## config.mk

```make
export PLATFORM = asap7
export DESIGN_NAME = voice_mixer_pwm
export DESIGN_NICKNAME = d
export VERILOG_FILES = /design/src/rtl/voice_mixer_pwm.sv
export SDC_FILE = /design/constraint.sdc
export NUM_CORES = 1
export LEC_CHECK = 0
export ABC_AREA = 1
export BUFFER_PORTS_ARGS = -buffer_cell BUFx2_ASAP7_75t_R
export CAP_MARGIN = 5
export CORE_ASPECT_RATIO = 1.75
export CORE_MARGIN = 1
export CORE_UTILIZATION = 63
export CORNER = TC
export DETAILED_ROUTE_END_ITERATION = 8
export GPL_ROUTABILITY_DRIVEN = 0
export PLACE_DENSITY = 0.94
export SLEW_MARGIN = 20
export SYNTH_ARGS = -nofsm -noshare
export SYNTH_HDL_FRONTEND = slang
export SYNTH_SLANG_ARGS = --single-unit
```

## constraint.sdc

```tcl
# times in ps, capacitances in fF
create_clock -name clk_100mhz -period 605 [get_ports clk_100mhz]
set_clock_uncertainty 10 [all_clocks]
set_input_delay 90.75 -clock clk_100mhz [delete_from_list [all_inputs] [get_ports clk_100mhz]]
set_output_delay 90.75 -clock clk_100mhz [all_outputs]
set_load 5 [all_outputs]
```

## src/rtl/voice_mixer_pwm.sv

```systemverilog
// Voice mixer: strobes the voices at the sample rate, sums their offset-binary samples with a
// signed gain shift and saturation, and drives the mixed PCM onto an 8-bit PWM audio pin.
module voice_mixer_pwm #(
    parameter int unsigned NUM_VOICES  = 8,
    parameter int unsigned SAMPLE_DIV  = 2268,
    parameter int unsigned CAPTURE_DLY = 4,
    parameter int unsigned GAIN_SHIFT  = 2
) (
    input  logic                    clk_100mhz,
    input  logic                    rst,
    input  logic [8*NUM_VOICES-1:0] voice_q,
    output logic                    sample_switch,
    output logic                    sample_valid,
    output logic [7:0]              pcm,
    output logic                    pwm_out
);

    localparam int unsigned IdxW     = (NUM_VOICES > 1) ? $clog2(NUM_VOICES) : 1;
    localparam int unsigned NumSlots = 2 ** IdxW;
    localparam int unsigned AccW     = 8 + $clog2(NUM_VOICES) + 1;
    localparam int unsigned DivW     = $clog2(SAMPLE_DIV);

    localparam logic [DivW-1:0]        DivLast = DivW'(SAMPLE_DIV - 1);
    localparam logic [DivW-1:0]        DivHalf = DivW'(SAMPLE_DIV / 2);
    localparam logic [DivW-1:0]        CapAt   = DivW'(CAPTURE_DLY);
    localparam logic [IdxW-1:0]        IdxLast = IdxW'(NUM_VOICES - 1);
    localparam logic signed [AccW-1:0] SatHi   = 127;
    localparam logic signed [AccW-1:0] SatLo   = -128;

    typedef enum logic [1:0] {
        StIdle,
        StAccum,
        StScale,
        StLoad
    } state_e;

    // ------------------------------------------------------------------
    // Sample-rate divider
    // ------------------------------------------------------------------
    logic [DivW-1:0] div_cnt;
    logic [DivW-1:0] div_next;
    logic            running;

    always_comb begin
        div_next = (div_cnt == DivLast) ? '0 : div_cnt + 1'b1;
    end

    // The first edge after reset only raises sample_switch so that the switch is high exactly
    // while div_cnt < SAMPLE_DIV/2 from then on, with the rise landing on div_cnt == 0.
    always_ff @(posedge clk_100mhz or posedge rst) begin
        if (rst) begin
            div_cnt       <= '0;
            running       <= 1'b0;
            sample_switch <= 1'b0;
        end else if (!running) begin
            running       <= 1'b1;
            sample_switch <= 1'b1;
        end else begin
            div_cnt       <= div_next;
            sample_switch <= (div_next < DivHalf);
        end
    end

    // ------------------------------------------------------------------
    // Voice selection and per-voice signed term
    // ------------------------------------------------------------------
    logic [7:0] voices [NumSlots];

    for (genvar g = 0; g < NumSlots; g++) begin : g_voice
        if (g < NUM_VOICES) begin : g_used
            assign voices[g] = voice_q[8*g +: 8];
        end else begin : g_pad
            assign voices[g] = 8'd128;
        end
    end

    logic signed [AccW-1:0] acc;
    logic        [IdxW-1:0] idx;
    logic signed [AccW-1:0] term;
    logic signed [AccW-1:0] shifted;
    logic signed [7:0]      clamped;
    logic signed [7:0]      scaled;
    state_e                 state;

    assign term    = $signed({{(AccW-8){1'b0}}, voices[idx]}) - $signed(AccW'(128));
    assign shifted = acc >>> GAIN_SHIFT;

    always_comb begin
        if (shifted > SatHi) begin
            clamped = 8'sd127;
        end else if (shifted < SatLo) begin
            clamped = -8'sd128;
        end else begin
            clamped = shifted[7:0];
        end
    end

    // ------------------------------------------------------------------
    // Mixing FSM
    // ------------------------------------------------------------------
    always_ff @(posedge clk_100mhz or posedge rst) begin
        if (rst) begin
            state        <= StIdle;
            acc          <= '0;
            idx          <= '0;
            scaled       <= '0;
            pcm          <= 8'd128;
            sample_valid <= 1'b0;
        end else begin
            sample_valid <= 1'b0;
            unique case (state)
                StIdle: begin
                    if (running && div_cnt == CapAt) begin
                        acc   <= '0;
                        idx   <= '0;
                        state <= StAccum;
                    end
                end
                StAccum: begin
                    acc <= acc + term;
                    idx <= idx + 1'b1;
                    if (idx == IdxLast) begin
                        state <= StScale;
                    end
                end
                StScale: begin
                    scaled <= clamped;
                    state  <= StLoad;
                end
                StLoad: begin
                    // Two's complement to offset binary is just an MSB flip.
                    pcm          <= {~scaled[7], scaled[6:0]};
                    sample_valid <= 1'b1;
                    state        <= StIdle;
                end
                default: state <= StIdle;
            endcase
        end
    end

    // ------------------------------------------------------------------
    // PWM output
    // ------------------------------------------------------------------
    logic [7:0] pcnt;
    logic [7:0] duty;

    // Duty reloads only at the wrap so a PWM period never mixes two duty values.
    always_ff @(posedge clk_100mhz or posedge rst) begin
        if (rst) begin
            pcnt    <= 8'd0;
            duty    <= 8'd128;
            pwm_out <= 1'b0;
        end else begin
            pcnt    <= pcnt + 8'd1;
            pwm_out <= (pcnt < duty);
            if (pcnt == 8'd255) begin
                duty <= pcm;
            end
        end
    end

endmodule

```

==> flow_summary_export.csv, run 1 <==
group,metric,value,unit
placement,post-place-ws,156,ps
finish,syn_to_final_growth,15.6,%
logic_synthesis,post_synth_inst_count,568,
floorplanning,initial_core_util,0.640,
finish,multi_input_area,41.5,sq um
clock_network,clk_path_buf_depth,2,
finish,antennaDiodeCount,0,
power,leakage,0.0541,uW
logic_synthesis,yosys.area.top_type,"DFFASRHQNx1",
sta,hold_viol,0,
finish,stdcell_count,811,
finish,nets,769,
sta,min_period,453,ps
route,final_antenna_net_count,0,
sta,tightest_slew,189,ps
worst_setup_path,cp-end-kind,"flip-flop",
sta,fmax,2210,MHz
logic_synthesis,yosysUniqueCellTypes,38,
worst_setup_path,crit_type,"flip-flop to flip-flop",
worst_setup_path,cp.required,640,ps
clock_network,cts-root-buf,"BUFx4",
grt,grt_max_degree,44,
clock_network,cts_sinks,65,
grt,grt_overflow,0,
route,first_pass_iters,4,
sta,rsz0062_at_grt,"false",
clock_network,htree_levels,3,
logic_synthesis,yosysSeqAreaShare,0.341,
logic_synthesis,ys_ff_latch,65,
floorplanning,die_w,10.1,microns
sta,setup_viol,0,
floorplanning,die_y,16.2,microns
placement,placed_cells,795,
clock_network,clock_latency,63,ps
floorplanning,pin_count,77,
logic_synthesis,syn_area,72.3,sq um
finish,post-route-util,0.740,
worst_setup_path,cp_slowest_stage_delay,72,ps
power,ir_worst_vdd,0.00377,V
worst_setup_path,cp_slowest_cell,"BUFx3",
logic_synthesis,synth_top_area_share,0.341,
route,viasPerCell,6.21,
grt,grt_util_all_layers,0.103,
logic_synthesis,synth-async-reset-ratio,1.00,
floorplanning,num_rows,52,
status,outcome,"completed",
worst_setup_path,cpMostUsedCell,"OAI21x1",
worst_hold_path,hold_path.class,"flip-flop to flip-flop",
logic_synthesis,ys_warn_count,1,
grt,first_global_vias,5091,
clock_network,cts_tree,"done",
logic_synthesis,synth_area_leaders,"DFFASRHQNx1 (34%), OAI21x1 (12%), NOR2x1 (11%)",
floorplanning,core,113,sq um
grt,grt_pass1_wl,2220,microns
sta,tns,0,ps
worst_setup_path,cp_cell_sequence,"BUFx3 > OA21x2 > OAI21x1 > AOI21x1 > NOR2x2 > NAND2x1 > AND2x2 > INVx2 > AOI21x1 > OAI21x1 > AND2x2 > OAI21x1",
worst_setup_path,startpoint_type,"flip-flop",
worst_setup_path,critPathMaxFanout,37,
finish,seq_area,24.6,sq um
clock_network,cts_resized,0,
worst_setup_path,cp_data_arrival_time,488,ps
clock_network,postCtsHoldBufs,0,
run,drv_cap,0,
finish,n_fill_cell,515,
finish,drive_above_1_share,0.239,
route,wl,1310,microns
logic_synthesis,syn_avg_cell_area,0.127,sq um
placement,post-dp-hpwl,1080,microns
sta,finalMaxSlewViolations,0,
clock_network,cts_setup_buffers,0,
route,avgRoutedWirePerCell,1.62,microns
route,drc,0,
placement,io_buffers,76,
clock_network,path_clk_slew,23,ps
sta,setup_ws,152,ps
route,dr_total_vias,5036,
floorplanning,die_area,163,sq um
finish,final_common_cell,"NOR2x1",
logic_synthesis,synthFlopType,"DFFASRHQNx1",
sta,period_share,0.749,
route,first_iter_violations,57,
clock_network,numCtsBuffers,9,
sta,relSlewSlack,0.409,
power,p_per_area,12300,nW/um^2
finish,final_cell_mix,"NOR2x1 (93), INVx1 (82), BUFx2 (76), OAI21x1 (74), TIEHIx1 (66)",
power by group:
group	internal, uW	switching (uW)	leakage [uW]
Sequential	169	46.9	0.0107
Clock	44.6	48.6	0.00220
Combinational	279	439	0.0411
Total	493	535	0.0541
registers in the layout (all words and copies together), names as in the netlist:
| register | cells |
|---|---|
| scaled | 8 |
| pcnt | 8 |
| div_cnt | 12 |
| sample_switch | 1 |
| pwm_out | 1 |
| pcm | 8 |
| sample_valid | 1 |
| state | 2 |
| duty | 8 |
| acc | 12 |
| idx | 3 |
| running | 1 |
metrics by stage:
step | total power [uW] | instance area, sq um | hold WS, ps
after floorplan | 877 | 75.1 | 45.1
final | 1030 | 83.6 | 50.3
after CTS | 1030 | 83.6 | 50.4
after global routing | 1070 | 83.6 | 52.1
after global placement | 915 | 81.8 | 46.9
after detailed placement | 933 | 81.8 | 47.8
cells in the mapped netlist, types with 9 or more instances:
cell type and number:
BUFx2 9, DFFASRHQNx1 65, XOR2x2 19, AOI21x1 33, OAI21x1 74, AO22x1 9, AO21x1 33, NAND2x1 52
OA21x2 16, OR2x2 10, NOR2x1 93, AND2x2 12, INVx1 83
final cells by class:
cell class / count / share of cell area
clock inverter: 5 / 0.00523
sequential: 65 / 0.295
tie: 66 / 0.0345
clock buffer: 11 / 0.0159
inverter: 87 / 0.0466
timing repair buffer: 80 / 0.0705
tap: 104 / 0.0363
multi-input combinational: 393 / 0.496
per-layer routing:
metal	GRT usage	vias up	wire length (microns)
M1	-	2030	-
M2	0.182	2743	378
M3	0.250	228	791
M4	0.0321	35	101
M5	0.0304	0	39
M6	0	0	0
M7	0	-	0
cell families after synthesis:
logic type | after synthesis | share of synthesized area
xor+xnor | 22 | 0.0488
simple gates | 190 | 0.240
fa+ha+maj | 2 | 0.00464
compound gates | 179 | 0.280
buf+inv | 109 | 0.0853
flops | 65 | 0.341
other cells | 1 | 0.000605
path summary, 6_finish.rpt:
kind | to | cells after the start | slack (ps) | startpoint
hold / removal | pcnt[0] | 0 | 50 | pcnt[0]
min in group asynchronous | pcnt[6] | 2 | 54 | rst
setup / recovery | acc[9] | 12 | 152 | idx[1]
setup reg to reg | acc[9] | 12 | 152 | idx[1]
hold reg to reg | pcnt[0] | 0 | 50 | pcnt[0]
max in group asynchronous | running | 3 | 417 | rst
worst max-delay path, delay by kind of cell (launching register included):
family / cells / cell delay (ps)
AO/OA/AOI/OAI: 6 / 140
buffers and inverters: 2 / 81
flip-flops: 1 / 69
AND/OR/NAND/NOR: 4 / 123
No activity file was read; power rests on OpenSTA's default activity.
==> run 2: changes to the inputs <==
--- a/config.mk
+++ b/config.mk
@@ -10,11 +10,11 @@
 export CAP_MARGIN = 5
 export CORE_ASPECT_RATIO = 1.75
 export CORE_MARGIN = 1
-export CORE_UTILIZATION = 63
+export CORE_UTILIZATION = 53
 export CORNER = TC
 export DETAILED_ROUTE_END_ITERATION = 8
 export GPL_ROUTABILITY_DRIVEN = 0
-export PLACE_DENSITY = 0.94
+export PLACE_DENSITY = 0.85
 export SLEW_MARGIN = 20
 export SYNTH_ARGS = -nofsm -noshare
 export SYNTH_HDL_FRONTEND = slang
==> constraint.sdc (replaced) <==
# times in ps, capacitances in fF
create_clock -name clk_100mhz -period 390 [get_ports clk_100mhz]
set_clock_uncertainty 10 [all_clocks]
set_input_delay 58.5 -clock clk_100mhz [delete_from_list [all_inputs] [get_ports clk_100mhz]]
set_output_delay 58.5 -clock clk_100mhz [all_outputs]
set_load 5 [all_outputs]
==> flow_summary_export.csv, run 2 (same netlist as run 1, synthesis figures left out) <==
group,metric,value,unit
status,outcome,"completed",
floorplanning,die_y,17.5,microns
placement,place_area,83.7,sq um
grt,first_global_vias,5306,
route,viasPerCell,6.02,
worst_setup_path,cpMostUsedCell,"OAI21x1",
placement,io_buffers,76,
clock_network,clk_path_buf_depth,2,
finish,syn_to_final_growth,22.1,%
clock_network,cts-root-buf,"BUFx4",
route,wl,1400,microns
finish,stdcell_count,854,
power,p_per_area,19500,nW/um^2
worst_setup_path,cp.required,424,ps
floorplanning,pin_count,77,
route,final_antenna_net_count,0,
worst_setup_path,cp_slowest_stage_delay,65,ps
grt,grt_pass1_wl,2320,microns
finish,final_cell_mix,"NOR2x1 (90), INVx1 (82), BUFx2 (76), OAI21x1 (74), TIEHIx1 (66)",
grt,grt_util_all_layers,0.0955,
finish,drive_above_1_share,0.286,
clock_network,path_clk_slew,24,ps
worst_setup_path,crit_type,"flip-flop to flip-flop",
run,drv_cap,0,
finish,biggestRegsByFlops,"acc x12, div_cnt x12",
sta,tightest_slew,195,ps
clock_network,cts_tree,"done",
route,drc,0,
sta,hold_viol,0,
worst_setup_path,critPathMaxFanout,6,
clock_network,clock_latency,63,ps
floorplanning,die_w,10.8,microns
finish,fin_area,88.3,sq um
finish,n_fill_cell,649,
route,first_iter_violations,71,
placement,placed_cells,817,
grt,grt_max_degree,44,
worst_setup_path,cp_data_arrival_time,422,ps
sta,finalMaxSlewViolations,0,
route,dr_total_vias,5142,
placement,post-dp-hpwl,1120,microns
sta,fmax,2580,MHz
worst_setup_path,startpoint_type,"flip-flop",
route,first_pass_iters,3,
grt,grt_overflow,0,
sta,min_period,388,ps
finish,nets,804,
sta,relSlewSlack,0.392,
worst_setup_path,cp_slowest_cell,"DFFASRHQNx1",
finish,final_common_cell,"NOR2x1",
worst_setup_path,cp-end-kind,"flip-flop",
clock_network,cts_sinks,65,
finish,antennaDiodeCount,0,
floorplanning,core,133,sq um
sta,setup_viol,0,
clock_network,htree_levels,3,
sta,whs,20.8,ps
worst_setup_path,cp_cell_sequence,"BUFx3 > INVx6 > BUFx12f > NOR2x1 > NOR2x1 > OAI21x1 > AOI21x1 > INVx1 > FAx1 > NAND3x1 > BUFx3 > OAI21x1 > AOI21x1 > AND2x2 > OAI21x1",
route,avgRoutedWirePerCell,1.64,microns
floorplanning,die_area,189,sq um
clock_network,numCtsBuffers,9,
sta,rsz0062_at_grt,"true",
power,ir_worst_vdd,0.00550,V
floorplanning,initial_core_util,0.543,
worst_hold_path,hold_path.class,"input pin to async pin",
sta,period_share,0.995,
power,leakage,0.0603,uW
floorplanning,num_rows,56,
[run 2: metrics by stage]
step / worst slack (ps) / TNS, ps / power (uW) / utilization
after CTS: -0.864 / -0.864 / 1650 / 0.647
final: 1.98 / 0 / 1720 / 0.664
after global routing: -10.9 / -48.4 / 1790 / 0.664
after floorplan: -3.28 / -4.83 / 1370 / -
after detailed placement: -2.34 / -3.55 / 1480 / 0.629
after global placement: 5.01 / 0 / 1460 / 0.629
[run 2: worst max-delay path, delay by kind of cell, from the launching register on]
family          cells  cell delay, ps
buf+inv             5             104
compound gates      5              77
simple gates        4              75
flops               1              65
fa+ha+maj           1              33
[run 2: repair_timing]
item	4_1_cts	5_1_grt
setup buffers	6	15
pin swaps	1	40
hold buffers	0	0
gates cloned	1	0
gates resized for setup	2	18
endpoints found under the setup margin	3	8
[run 2: final timing paths]
path / startpoint / endpoint / slack [ps] / depth (start not counted)
hold reg to reg: pcnt[0] / pcnt[0] / 50 / 0
min in group clk_100mhz: pcnt[0] / pcnt[0] / 50 / 0
hold / removal: rst / pwm_out / 21 / 2
setup / recovery: idx[1] / acc[8] / 2 / 15
max in group asynchronous: rst / div_cnt[8] / 242 / 3
setup reg to reg: idx[1] / acc[8] / 2 / 15
[run 2: final cells by class]
type                       instances  area [sq um]  share of cell area
clock inverter                     5         0.452             0.00512
timing repair buffer             115          9.91               0.112
tap                              112          3.27              0.0370
inverter                          87          3.94              0.0446
clock buffer                      11          1.30              0.0147
tie                               66          2.89              0.0327
multi-input combinational        393          41.9               0.475
sequential                        65          24.6               0.279
[run 2: report_power, final]
part	internal (uW)	switching, uW	leakage (uW)
clock	67.2	75.9	0.00216
combinational	530	719	0.0475
sequential	262	69.4	0.0107
[run 2: layer usage]
layer | global-route usage | vias to the layer above | wire length (microns)
M1 | - | 2100 | -
M5 | 0.0337 | 0 | 57
M2 | 0.165 | 2770 | 394
M6 | 0 | 0 | 0
M7 | 0 | - | 0
M3 | 0.234 | 232 | 851
M4 | 0.0231 | 40 | 99
